`src/rtl/mult_unit_if.sv`:
```
// Execute-stage multiply unit bus: operand/control inputs and HI/LO/done outputs.
interface mult_unit_if #(
    parameter int WIDTH = 32
);
    logic             start_e;
    logic             signed_e;
    logic [WIDTH-1:0] srca_e;
    logic [WIDTH-1:0] srcb_e;
    logic             mthi_e;
    logic             mtlo_e;
    logic [WIDTH-1:0] hi_o;
    logic [WIDTH-1:0] lo_o;
    logic             mult_done;

    modport master (
        output start_e, signed_e, srca_e, srcb_e, mthi_e, mtlo_e,
        input  hi_o, lo_o, mult_done
    );

    modport slave (
        input  start_e, signed_e, srca_e, srcb_e, mthi_e, mtlo_e,
        output hi_o, lo_o, mult_done
    );
endinterface

```
`src/rtl/mult_unit.sv`:
```
// Iterative radix-2 MULT/MULTU into HI/LO, with MTHI/MTLO writes while idle.
// state  | meaning
// IDLE   | no multiply outstanding; accepts start and MT writes
// BUSY   | one shift-add step per cycle, WIDTH steps
// FINISH | apply result sign and write HI:LO
module mult_unit #(
    parameter int WIDTH = 32
) (
    input  logic        clk,
    input  logic        rst_n,
    mult_unit_if.slave  bus
);
    localparam int CW = $clog2(WIDTH);
    localparam logic [CW-1:0] LAST = CW'(WIDTH - 1);

    typedef enum logic [1:0] {IDLE, BUSY, FINISH} state_t;

    state_t             state_q;
    logic [CW-1:0]      cnt_q;
    logic [WIDTH-1:0]   mcand_q;
    logic [WIDTH-1:0]   mplier_q;
    logic [2*WIDTH:0]   acc_q;
    logic               sign_q;
    logic [WIDTH-1:0]   hi_q;
    logic [WIDTH-1:0]   lo_q;

    logic [WIDTH-1:0]   a_mag_d;
    logic [WIDTH-1:0]   b_mag_d;
    logic [WIDTH:0]     sum_d;
    logic [2*WIDTH:0]   acc_d;
    logic [2*WIDTH-1:0] res_d;

    always_comb begin
        a_mag_d = (bus.signed_e && bus.srca_e[WIDTH-1]) ? -bus.srca_e : bus.srca_e;
        b_mag_d = (bus.signed_e && bus.srcb_e[WIDTH-1]) ? -bus.srcb_e : bus.srcb_e;
        // Upper WIDTH+1 bits of the accumulator take the partial-product add.
        sum_d   = acc_q[2*WIDTH:WIDTH] + (mplier_q[0] ? {1'b0, mcand_q} : '0);
        acc_d   = {1'b0, sum_d, acc_q[WIDTH-1:1]};
        res_d   = sign_q ? -acc_q[2*WIDTH-1:0] : acc_q[2*WIDTH-1:0];
    end

    always_ff @(posedge clk or negedge rst_n) begin
        if (!rst_n) begin
            state_q  <= IDLE;
            cnt_q    <= '0;
            mcand_q  <= '0;
            mplier_q <= '0;
            acc_q    <= '0;
            sign_q   <= 1'b0;
            hi_q     <= '0;
            lo_q     <= '0;
        end else begin
            case (state_q)
                IDLE: begin
                    if (bus.start_e) begin
                        mcand_q  <= a_mag_d;
                        mplier_q <= b_mag_d;
                        sign_q   <= bus.signed_e & (bus.srca_e[WIDTH-1] ^ bus.srcb_e[WIDTH-1]);
                        acc_q    <= '0;
                        cnt_q    <= '0;
                        state_q  <= BUSY;
                    end else begin
                        if (bus.mthi_e) hi_q <= bus.srca_e;
                        if (bus.mtlo_e) lo_q <= bus.srca_e;
                    end
                end
                BUSY: begin
                    acc_q    <= acc_d;
                    mplier_q <= mplier_q >> 1;
                    cnt_q    <= cnt_q + 1'b1;
                    if (cnt_q == LAST) state_q <= FINISH;
                end
                FINISH: begin
                    hi_q    <= res_d[2*WIDTH-1:WIDTH];
                    lo_q    <= res_d[WIDTH-1:0];
                    state_q <= IDLE;
                end
                default: state_q <= IDLE;
            endcase
        end
    end

    assign bus.hi_o      = hi_q;
    assign bus.lo_o      = lo_q;
    assign bus.mult_done = (state_q == IDLE);
endmodule
```
`src/flat_wrapper.sv`:
```
// flat-port wrapper written by rule: the top's interface ports become plain ports
module mult_unit_flat 
#(
    parameter int WIDTH = 32
)
  (clk, rst_n, bus_start_e, bus_signed_e, bus_srca_e, bus_srcb_e, bus_mthi_e, bus_mtlo_e, bus_hi_o, bus_lo_o, bus_mult_done);
  mult_unit_if #(.WIDTH(WIDTH)) bus_i ();
  input  logic clk;
  input  logic rst_n;
  input wire logic [$bits(bus_i.start_e)-1:0] bus_start_e;
  input wire logic [$bits(bus_i.signed_e)-1:0] bus_signed_e;
  input wire logic [$bits(bus_i.srca_e)-1:0] bus_srca_e;
  input wire logic [$bits(bus_i.srcb_e)-1:0] bus_srcb_e;
  input wire logic [$bits(bus_i.mthi_e)-1:0] bus_mthi_e;
  input wire logic [$bits(bus_i.mtlo_e)-1:0] bus_mtlo_e;
  output wire logic [$bits(bus_i.hi_o)-1:0] bus_hi_o;
  output wire logic [$bits(bus_i.lo_o)-1:0] bus_lo_o;
  output wire logic [$bits(bus_i.mult_done)-1:0] bus_mult_done;
  assign bus_i.start_e = bus_start_e;
  assign bus_i.signed_e = bus_signed_e;
  assign bus_i.srca_e = bus_srca_e;
  assign bus_i.srcb_e = bus_srcb_e;
  assign bus_i.mthi_e = bus_mthi_e;
  assign bus_i.mtlo_e = bus_mtlo_e;
  assign bus_hi_o = bus_i.hi_o;
  assign bus_lo_o = bus_i.lo_o;
  assign bus_mult_done = bus_i.mult_done;
  mult_unit #(.WIDTH(WIDTH)) u_core (.clk(clk), .rst_n(rst_n), .bus(bus_i));
endmodule
```
`config.mk`:
```
export PLATFORM = ihp-sg13g2
export DESIGN_NAME = mult_unit_flat
export DESIGN_NICKNAME = d
export VERILOG_FILES = /design/src/rtl/mult_unit_if.sv /design/src/rtl/mult_unit.sv /design/src/flat_wrapper.sv
export SDC_FILE = /design/constraint.sdc
export NUM_CORES = 1
export LEC_CHECK = 0
export ABC_AREA = 1
export BUFFER_PORTS_ARGS = -buffer_cell sg13g2_buf_4
export CORE_MARGIN = 22
export CORE_UTILIZATION = 60
export DETAILED_ROUTE_END_ITERATION = 8
export GPL_ROUTABILITY_DRIVEN = 0
export PLACE_DENSITY = 0.83
export SLEW_MARGIN = 20
export SYNTH_ARGS = -nofsm -noshare
export SYNTH_HDL_FRONTEND = slang
export SYNTH_SLANG_ARGS = --single-unit
```
`constraint.sdc`:
```
create_clock -name clk -period 4 [get_ports clk]
set_input_delay 0.4 -clock clk [delete_from_list [all_inputs] [get_ports clk]]
set_output_delay 0.4 -clock clk [all_outputs]
set_load 0.01 [all_outputs]
```
# Word level (Yosys, flattened, before mapping)
# Cells that the tools add are included.
# totals
out_inout_bits	65
word_cells	52
reg_bits	201
# op_classes
add_sub_neg	5
bitwise_logic	2
n_reduce_logical	10
eq_ne	8
n_mux	19
# ops
cell	count
$mux W32	8
$pmux W32 S2	3
$pmux W65 S2	1
$mux W65	1
$mux W64	1
$neg A32 Y32	2
$neg A64 Y64	1
$add A33 B33 Y33	1
$pmux W5 S2	1
$ne A2 B2 Y1 const B	4
$reduce_and A2 Y1	3
$reduce_and A3 Y1	2
$add A5 B1 Y5 const B	1
$eq A5 B5 Y1 const B	1
$mux W5	1
$mux W2	2
$pmux W2 S2	1
$reduce_bool A2 Y1	2
$eq A2 B1 Y1 const B	1
$eq A2 B2 Y1 const B	1
$logic_and A1 B1 Y1	2
$logic_not A2 Y1	1
$ne A2 B1 Y1 const B	1
$and A1 B1 Y1	1
$xor A1 B1 Y1	1

# Longest topological paths before layout
# Gate-level depths: netlist of the first run.
# logic_depth
word_depth	4
ltp_mapped	36
mapped_depth_nobuf	36

# Worst setup path before layout of the first run
# OpenSTA, ideal clock, no wires.
# synth_timing
kind	reg2reg
from	reg u_core.acc_q[1]
to	reg u_core.hi_q[27] (netlist: u_core.bus.hi_o[27])
synth_period_minus_slack_ps	3188
setup_ps	122
path_stages_with_launch	37
path_buffers	0
slack_ps	812
arrival_ps	3065
cell_sequence	dfrbpq_1 > nor2_2 > nand3_1 > nor2_2 > nand2_2 > nor2_2 > nand3_1 > nor2_2 > inv_2 > nor2_2 > nand2_2 > nor2_2 > nand2_2 > nor2_2 > nand2_2 > nor2_2 > nand2_2 > nor2_2 > inv_2 > nor2_2 > nand2_2 > nor2_2 > nand2b_2 > nor2_2 > nand2_2 > nor2_2 > nand3_1 > nor3_2 > nand2_2 > inv_4 > nand3_1 > nor2_2 > nand2b_2 > o21ai_1 > nand2_1 > nand2_1 > o21ai_1
# synth_via
elab_chain_len	3
# synth_lines
element	line_no	source
start, declared	mult_unit.sv:22	logic [2*WIDTH:0] acc_q;
start signal, assigned	mult_unit.sv:48	acc_q <= '0;
start signal, assigned	mult_unit.sv:59	acc_q <= '0;
start signal, assigned	mult_unit.sv:68	acc_q <= acc_d;
$neg A64 Y64	mult_unit.sv:39	res_d = sign_q ? -acc_q[2*WIDTH-1:0] : acc_q[2*WIDTH-1:0];
$mux W64	mult_unit.sv:39	
$pmux W32 S2	mult_unit.sv:53	case (state_q)
end signal, assigned	mult_unit.sv:63	if (bus.mthi_e) hi_q <= bus.srca_e;
end signal, assigned	mult_unit.sv:74	hi_q <= res_d[2*WIDTH-1:WIDTH];
end, declared	mult_unit.sv:24	logic [WIDTH-1:0] hi_q;
# No other way between the ends.
# A chain may end at the register's enable or synchronous reset.

# Worst setup path after layout of the first run
# layout_timing
from	reg u_core.acc_q[1]
to	reg u_core.hi_q[31] (netlist: u_core.bus.hi_o[31])
# The elaborated chain is that of the path after synthesis.

==> flow_metrics.tcl, run 1 <==
set metrics [dict create \
    status "complete, but fails checks" \
    violations "fanout limit" \
    min_from "bus_start_e" \
    whs_endpoint "u_core.cnt_q[1]" \
    wl_metal2_mm 25.0 \
    drive_gt1_share_pct 11.1 \
    antenna_found_initial 0 \
    finalClockSkew_ps 7.89 \
    syn_area_um2 22600 \
    fin_crit_sh_pct 94.1 \
    hold_path.class "input port to flip-flop" \
    crit_slowest_cell "dfrbpq_1" \
    ir_drop_v 0.00741 \
    wl_per_cell_um 25.8 \
    layout_setup_ws_ps 235 \
    finalSetupTns_ps 0 \
    synth_fp_nets 1770 \
    synth_seq_cells 200 \
    synthDistinctLibCells 30 \
    numCtsBuffers 49 \
    clk_path_buf_depth 3 \
    tightest_slew_ps 433 \
    die_w_um 238 \
    leakage_uw 0.847 \
    grt_pass1_vias 12013 \
    yosysWarnings 1 \
    r2r-start "u_core.acc_q[1]" \
    drv_fanout 1 \
    r2r-end "u_core.bus.hi_o[31]" \
    nWellTaps 0 \
    maxCapViolCount 0 \
    ys_seq_area_share_pct 43.4 \
    cp-start-kind "flip-flop" \
    cts_tree "built" \
    nets 2031 \
    syn_to_final_growth_pct 17.5 \
    cp-end-kind "flip-flop" \
    hold_depth 2 \
    row_count 51 \
    cp_data_required_time_ps 4250 \
    syn_inst 1700 \
    synth_flop_cell "dfrbpq_1" \
    cts_max_level 5 \
    die_h_um 238 \
    slew_viol_final 0 \
    r2r_slack_ps 240 \
    antenna_cells 0 \
    gr-total-overflow 0 \
    io_buffer_count 134 \
    grt_pass1_wl_mm 78.8 \
    path_class "flip-flop to flip-flop" \
    postRouteAntennaNets 0 \
    dp_slack_ps 216 \
    start_util_pct 60.5 \
    p_per_area_nw_per_um2 401 \
    drt_pre_antenna_iters 5 \
    reg2reg_depth 37 \
    grtUsageTotal_pct 11.5 \
    hpwl_mm 40.1 \
    cts_root_buf "buf_8" \
    wirelength_mm 50.8 \
    crit_path_max_fanout 4 \
    relSlewSlack_pct 82.7 \
    fmaxAchievable_ghz 0.266 \
    hold_viol 0 \
    dr_wl_metal3_mm 22.6 \
    synth.avg_cell_area_um2 13.3 \
    grt_max_degree 17 \
    fin_crit_ps 3760 \
    viasPerCell 6.40 \
    cts_sinks 200 \
    worst_ep_arrival_time_ps 4010 \
    mostFrequentLayoutCell "o21ai_1" \
    layout_common_cells "240 x o21ai_1, 232 x inv_1, 210 x nor2_1" \
    dr_total_vias 12581 \
    crit_top_cell "nor2_2" \
    core_um2 37300 \
    clk_latency_ps 380 \
    clk_pin_slew_ps 30 \
    io_pins 135 \
    drtIter0Drc 882 \
    dieArea_um2 56600 \
    drc_errors 0 \
    slowest_delay_ps 210 \
    dr_wl_metal4_mm 3.12 \
    finalSetupViolCount 0 \
]
## final cells by class
type | instances | area (um^2)
Timing Repair Buffer | 300 | 3160
Inverter | 230 | 1270
Clock buffer | 49 | 1500
Clock inverter | 8 | 43.5
Fill cell | 1784 | 10800
Multi-Input combinational cell | 1180 | 10700
Sequential cell | 200 | 9800
## how the worst max path moves through the flow
| stage | from | end | cells after the start |
|---|---|---|---|
| after floorplan | u_core.acc_q[1] | u_core.bus.hi_o[27] | 36 |
| after global placement | u_core.acc_q[0] | u_core.bus.hi_o[27] | 36 |
| after detailed placement | u_core.acc_q[0] | u_core.bus.hi_o[27] | 36 |
| after CTS | u_core.acc_q[0] | u_core.bus.hi_o[27] | 36 |
| after global routing | u_core.acc_q[1] | u_core.bus.hi_o[27] | 37 |
| final | u_core.acc_q[1] | u_core.bus.hi_o[31] | 37 |
## flip-flops by register name, summed over array words and instances, names as in the netlist
| register | flops |
|---|---|
| u_core.cnt_q | 5 |
| u_core.bus.hi_o | 32 |
| u_core.sign_q | 1 |
| u_core.acc_q | 64 |
| u_core.mplier_q | 32 |
| u_core.bus.lo_o | 32 |
| u_core.mcand_q | 32 |
| u_core.state_q | 2 |
## what timing repair did
| item | in CTS | in global routing |
|---|---|---|
| hold buffers | 0 | 0 |
| setup buffers | 0 | 24 |
| setup endpoints to repair | 0 | 13 |
| resized for setup | 0 | 2 |
## per-layer routing
metal / vias up / share of wire, % / GRT usage [%]
Metal4: 18 / 6.1 / 0.184
Metal1: 6305 / - / -
Metal5: - / 0.19 / 0
Metal3: 551 / 44 / 18.3
Metal2: 5707 / 49 / 28.9
## synth_stat cells, drive strengths merged, types with 2 or more instances
cell    number  area [um^2]
nor3        32          305
o21ai      240         2180
and3         7         88.9
nand3b      43          546
a22oi       63          683
a21oi      163         1480
nand3      104          943
nor2       225         1680
nor2b       27          245
and2         2         18.1
nand4        2         21.8
a21o         3         38.1
dfrbpq     200         9800
xor2         9          131
nand2      183         1360
buf         89          751
xnor2       51          740
nand2b      19          183
nor4         6         65.3
inv        230         1270
## worst max-delay path, delay by kind of cell (launching register included)
kind	cells	cell delay (ps)
buffers and inverters	5	290
DFF	1	210
AOI/OAI and AO/OA	1	80
and+or+nand+nor	31	3060
## through the flow
| stage | utilization [%] | hold WS, ps | instances | cell area, um^2 | total power, uW |
|---|---|---|---|---|---|
| 2_1_floorplan | - | 264 | 1700 | 22600 | 7280 |
| 3_5_place_dp | 66.4 | 284 | 1886 | 24800 | 8610 |
| 6_report | 71.1 | 199 | 1967 | 26500 | 10600 |
| 5_1_grt | 71.1 | 190 | 1967 | 26500 | 11200 |
| 4_1_cts | 70.6 | 187 | 1943 | 26300 | 10400 |
| 3_3_place_gp | 66.4 | 275 | 1886 | 24800 | 8450 |
## report_power, final
group | internal [uW] | switching (uW) | total (uW)
Combinational | 1720 | 2540 | 4260
Clock | 1190 | 611 | 1800
Sequential | 4090 | 468 | 4560
Total | 7000 | 3620 | 10600
## cell families after synthesis
logic type / Yosys count / synth area share, %
XOR/XNOR: 60 / 3.86
AO/OA/AOI/OAI: 470 / 19.5
AND/OR/NAND/NOR: 650 / 24.2
flip-flops: 200 / 43.4
buffers and inverters: 320 / 9.01
Power figures use the tool's default switching activity.
==> run 2, diff against run 1 <==
--- a/config.mk
+++ b/config.mk
@@ -6,10 +6,10 @@
 export NUM_CORES = 1
 export LEC_CHECK = 0
 export ABC_AREA = 1
-export BUFFER_PORTS_ARGS = -buffer_cell sg13g2_buf_4
 export CORE_MARGIN = 22
-export CORE_UTILIZATION = 60
+export CORE_UTILIZATION = 64
 export DETAILED_ROUTE_END_ITERATION = 8
+export DONT_BUFFER_PORTS = 1
 export GPL_ROUTABILITY_DRIVEN = 0
 export PLACE_DENSITY = 0.83
 export SLEW_MARGIN = 20
==> flow_metrics.tcl, run 2 (synthesized netlist as in run 1, its figures left out) <==
set metrics [dict create \
    drtIter0Drc 706 \
    leakage_uw 0.795 \
    dp.cells 1721 \
    stdcell_count 1807 \
    crit_top_cell "nor2_2" \
    cts_max_level 5 \
    dr_total_vias 11967 \
    clk_latency_ps 380 \
    drt_pre_antenna_iters 5 \
    syn_to_final_growth_pct 8.01 \
    mostFrequentLayoutCell "o21ai_1" \
    wl_per_cell_um 26.6 \
    hpwl_mm 36.3 \
    hold_viol 0 \
    finalClockSkew_ps 18.0 \
    fin_crit_ps 3810 \
    viasPerCell 6.62 \
    violations "fanout limit" \
    numCtsBuffers 49 \
    core_um2 34700 \
    drc_errors 0 \
    fin_crit_sh_pct 95.2 \
    nWellTaps 0 \
    die_w_um 232 \
    largest-register "u_core.acc_q" \
    crit_path_max_fanout 5 \
    start_util_pct 65.0 \
    clk_path_buf_depth 3 \
    cts_root_buf "buf_8" \
    placed_cell_area_um2 22600 \
    grt_pass1_vias 11127 \
    row_count 49 \
    cts_tree "built" \
    gr-total-overflow 0 \
    clk_pin_slew_ps 30 \
    crit_slowest_cell "dfrbpq_2" \
    stdcell_area_um2 24400 \
    finalSetupViolCount 0 \
    slowest_delay_ps 200 \
    nets 1871 \
    p_per_area_nw_per_um2 421 \
    maxCapViolCount 0 \
    wirelength_mm 48.0 \
    status "complete, but fails checks" \
    fmaxAchievable_ghz 0.263 \
    drv_fanout 1 \
    slew_viol_final 0 \
    layout_common_cells "240 x o21ai_1, 232 x inv_1, 211 x nor2_1" \
    cp_data_required_time_ps 4270 \
    dieArea_um2 53700 \
    path_class "flip-flop to flip-flop" \
    drive_gt1_share_pct 4.59 \
    grt_max_degree 201 \
    ir_drop_v 0.0118 \
    io_buffer_count 0 \
    antenna_cells 0 \
    postRouteAntennaNets 0 \
    worst_ep_arrival_time_ps 4070 \
    largest_reg_flops 64 \
    die_h_um 232 \
    io_pins 135 \
    grtUsageTotal_pct 11.4 \
    grt_pass1_wl_mm 73.1 \
    cts_hold_buf 0 \
    relSlewSlack_pct 84.1 \
    cp-end-kind "flip-flop" \
    tightest_slew_ps 398 \
    antenna_found_initial 0 \
    cp-start-kind "flip-flop" \
    hold_path.class "input port to flip-flop" \
    cts_sinks 200 \
]
run 2: cell type report:
class	count	area, um^2
clock buffer	49	1500
clock inverter	8	43.5
fill	1626	10300
inverter	230	1270
multi-input combinational	1180	10700
sequential	200	9800
timing repair buffer	140	1020
run 2: layer usage:
| metal | track usage, % | wire, um | vias up |
|---|---|---|---|
| Metal1 | - | - | 5992 |
| Metal2 | 27.7 | 23100 | 5436 |
| Metal3 | 18.4 | 21700 | 531 |
| Metal4 | 0.634 | 3160 | 8 |
| Metal5 | 0 | 52 | - |
run 2: critical path, delay by kind of cell, from the launching register on:
kind / cells / cell delay, ps
compound gates: 1 / 110
buf+inv: 4 / 230
flops: 1 / 200
simple gates: 31 / 3120
run 2: timing repair:
item,4_1_cts,5_1_grt
endpoints found under the setup margin,0,11
setup buffers,0,29
resized for setup,0,2
run 2: path summary, 6_finish.rpt:
| check | startpoint | endpoint | slack [ps] | cells past startpoint |
|---|---|---|---|---|
| worst min-delay path | bus_start_e | u_core.cnt_q[1] | 110 | 1 |
| worst max-delay path | u_core.acc_q[1] | u_core.bus.hi_o[21] | 190 | 36 |
| worst min register to register | u_core.cnt_q[2] | u_core.cnt_q[2] | 290 | 2 |
| worst max register to register | u_core.acc_q[1] | u_core.bus.hi_o[21] | 190 | 36 |
| max in group asynchronous | rst_n | u_core.acc_q[34] | 3670 | 0 |
| min in group asynchronous | rst_n | u_core.acc_q[63] | 160 | 0 |
run 2: where the power goes:
group / switching (uW) / total (uW) / internal, uW
combinational: 2360 / 3790 / 1440
clock: 611 / 1810 / 1190
sequential: 556 / 4650 / 4100
run 2: through the flow:
step / hold slack, ps / setup slack [ps] / TNS, ps / power (uW) / util (%)
6_report: 114 / 192 / 0 / 10200 / 70.3
5_1_grt: 91.7 / -123 / -437 / 10900 / 70.3
4_1_cts: 107 / 217 / 0 / 10000 / 69.6
3_5_place_dp: 285 / 228 / 0 / 8180 / 65.2
3_3_place_gp: 275 / 426 / 0 / 8030 / 65.2
2_1_floorplan: 264 / 812 / 0 / 7280 / -
==> run 3, diff against run 2 <==
--- a/config.mk
+++ b/config.mk
@@ -6,12 +6,14 @@
 export NUM_CORES = 1
 export LEC_CHECK = 0
 export ABC_AREA = 1
+export CELL_PAD_IN_SITES_DETAIL_PLACEMENT = 0
+export CELL_PAD_IN_SITES_GLOBAL_PLACEMENT = 1
 export CORE_MARGIN = 22
-export CORE_UTILIZATION = 64
+export CORE_UTILIZATION = 53
 export DETAILED_ROUTE_END_ITERATION = 8
 export DONT_BUFFER_PORTS = 1
 export GPL_ROUTABILITY_DRIVEN = 0
-export PLACE_DENSITY = 0.83
+export PLACE_DENSITY_LB_ADDON = 0.1
 export SLEW_MARGIN = 20
 export SYNTH_ARGS = -nofsm -noshare
 export SYNTH_HDL_FRONTEND = slang
==> constraint.sdc (replaced) <==
create_clock -name clk -period 4.4 [get_ports clk]
set_input_delay 0.44 -clock clk [delete_from_list [all_inputs] [get_ports clk]]
set_output_delay 0.44 -clock clk [all_outputs]
set_load 0.01 [all_outputs]
==> flow_metrics.tcl, run 3 (synthesized netlist as in run 1, its figures left out) <==
set metrics [dict create \
    status "complete, but fails checks" \
    violations "fanout limit" \
    grt_max_degree 201 \
    p_per_area_nw_per_um2 378 \
    numCtsBuffers 49 \
    fin_crit_ps 3880 \
    nets 1841 \
    crit_path_max_fanout 5 \
    worst_ep_arrival_time_ps 4130 \
    dr_wl_metal4_mm 1.62 \
    crit_slowest_cell "dfrbpq_1" \
    antenna_found_initial 0 \
    cp_data_required_time_ps 4650 \
    syn_to_final_growth_pct 7.05 \
    rsz0062_at_grt "false" \
    row_count 54 \
    antenna_cells 0 \
    start_util_pct 53.7 \
    maxCapViolCount 0 \
    hpwl_mm 38.6 \
    grtUsageTotal_pct 10.4 \
    cp-end-kind "flip-flop" \
    stdcell_count 1777 \
    cts_sinks 200 \
    drtIter0Drc 574 \
    tightest_slew_ps 359 \
    cp-start-kind "flip-flop" \
    clk_pin_slew_ps 30 \
    postRouteAntennaNets 0 \
    path_class "flip-flop to flip-flop" \
    r2r-start "u_core.acc_q[1]" \
    post_cts_resized 0 \
    leakage_uw 1.23 \
    drc_errors 0 \
    finalSetupViolCount 0 \
    drv_fanout 1 \
    io_buffer_count 0 \
    slew_viol_final 0 \
    slowest_delay_ps 210 \
    grt_pass1_vias 11183 \
    wl_per_cell_um 27.8 \
    ir_drop_v 0.00705 \
    mostFrequentLayoutCell "o21ai_1" \
    min_from "bus_start_e" \
    hold_ws_ps 150 \
    nWellTaps 0 \
    crit_path_start "u_core.acc_q[1]" \
    grt_pass1_wl_mm 75.4 \
    layout_common_cells "240 x o21ai_1, 232 x inv_1, 211 x nor2_1" \
    core_um2 42000 \
    fmaxAchievable_ghz 0.258 \
    finalClockSkew_ps 10.1 \
    clk_path_buf_depth 3 \
    dieArea_um2 62600 \
    hold_path.class "input port to flip-flop" \
    dr_wl_metal3_mm 23.5 \
    largest-register "u_core.acc_q" \
    cts_max_level 5 \
    drive_gt1_share_pct 4.67 \
    crit_top_cell "nor2_2" \
    fin_crit_sh_pct 88.1 \
    finalSetupTns_ps 0 \
    drt_pre_antenna_iters 5 \
    dp.cells 1719 \
    largest_reg_flops 64 \
    clk_latency_ps 380 \
    cts_hold_buf 0 \
    cts_tree "built" \
    die_h_um 250 \
    die_w_um 250 \
    hold_viol 0 \
    gr-total-overflow 0 \
    wl_metal2_mm 24.2 \
    dr_total_vias 11375 \
    relSlewSlack_pct 85.7 \
    io_pins 135 \
    cts_root_buf "buf_8" \
    viasPerCell 6.40 \
    wirelength_mm 49.3 \
]
[run 3: cell count changes in the layout (fill, tap and decap cells not counted), sizes merged]
cell and delta:
buf -30
[run 3: path summary, 6_finish.rpt]
path / cells past startpoint / endpoint / slack (ps)
max: 35 / u_core.bus.hi_o[28] / 520
min: 1 / u_core.cnt_q[1] / 150
max reg2reg: 35 / u_core.bus.hi_o[28] / 520
min reg2reg: 2 / u_core.cnt_q[2] / 290
max in group asynchronous: 0 / u_core.acc_q[7] / 4080
min in group asynchronous: 0 / u_core.acc_q[62] / 180
[run 3: critical path: cells and delay by family, from the launching register on]
kind	cells	cell delay (ps)
DFF	1	210
and+or+nand+nor	32	3350
buffers and inverters	2	100
AOI/OAI and AO/OA	1	80
[run 3: stage by stage]
step / power (uW) / cell area, um^2 / worst slack (ps) / utilization [%]
2_1_floorplan: 6620 / 22600 / 1210 / -
3_3_place_gp: 7390 / 22600 / 655 / 53.7
3_5_place_dp: 7470 / 22600 / 540 / 53.7
4_1_cts: 9140 / 24100 / 493 / 57.4
5_1_grt: 9730 / 24100 / 37.6 / 57.4
6_report: 9130 / 24100 / 524 / 57.4
[run 3: layer usage]
layer / part of all wire (%) / vias to the layer above / global-route usage (%)
Metal4: 3.3 / 0 / 0.176
Metal3: 48 / 266 / 17.6
Metal2: 49 / 5189 / 24.5
Metal1: - / 5920 / -
Metal5: 0 / - / 0
[run 3: layout make-up]
| cell class | count | area, um^2 |
|---|---|---|
| fillers | 2341 | 17900 |
| inverters | 230 | 1270 |
| repair buffers | 110 | 807 |
| multi-input cells | 1180 | 10700 |
| clock inverters | 8 | 43.5 |
| flip-flops and latches | 200 | 9800 |
| clock buffers | 49 | 1500 |
[run 3: timing repair]
action,in CTS,in global routing
hold endpoints to repair,0,0
setup buffers,0,1
endpoints found under the setup margin,0,1
[run 3: where the power goes]
group	total [uW]	internal (uW)	switching (uW)
combinational	3240	1210	2030
sequential	4220	3720	501
clock	1670	1090	579
total	9130	6020	3110
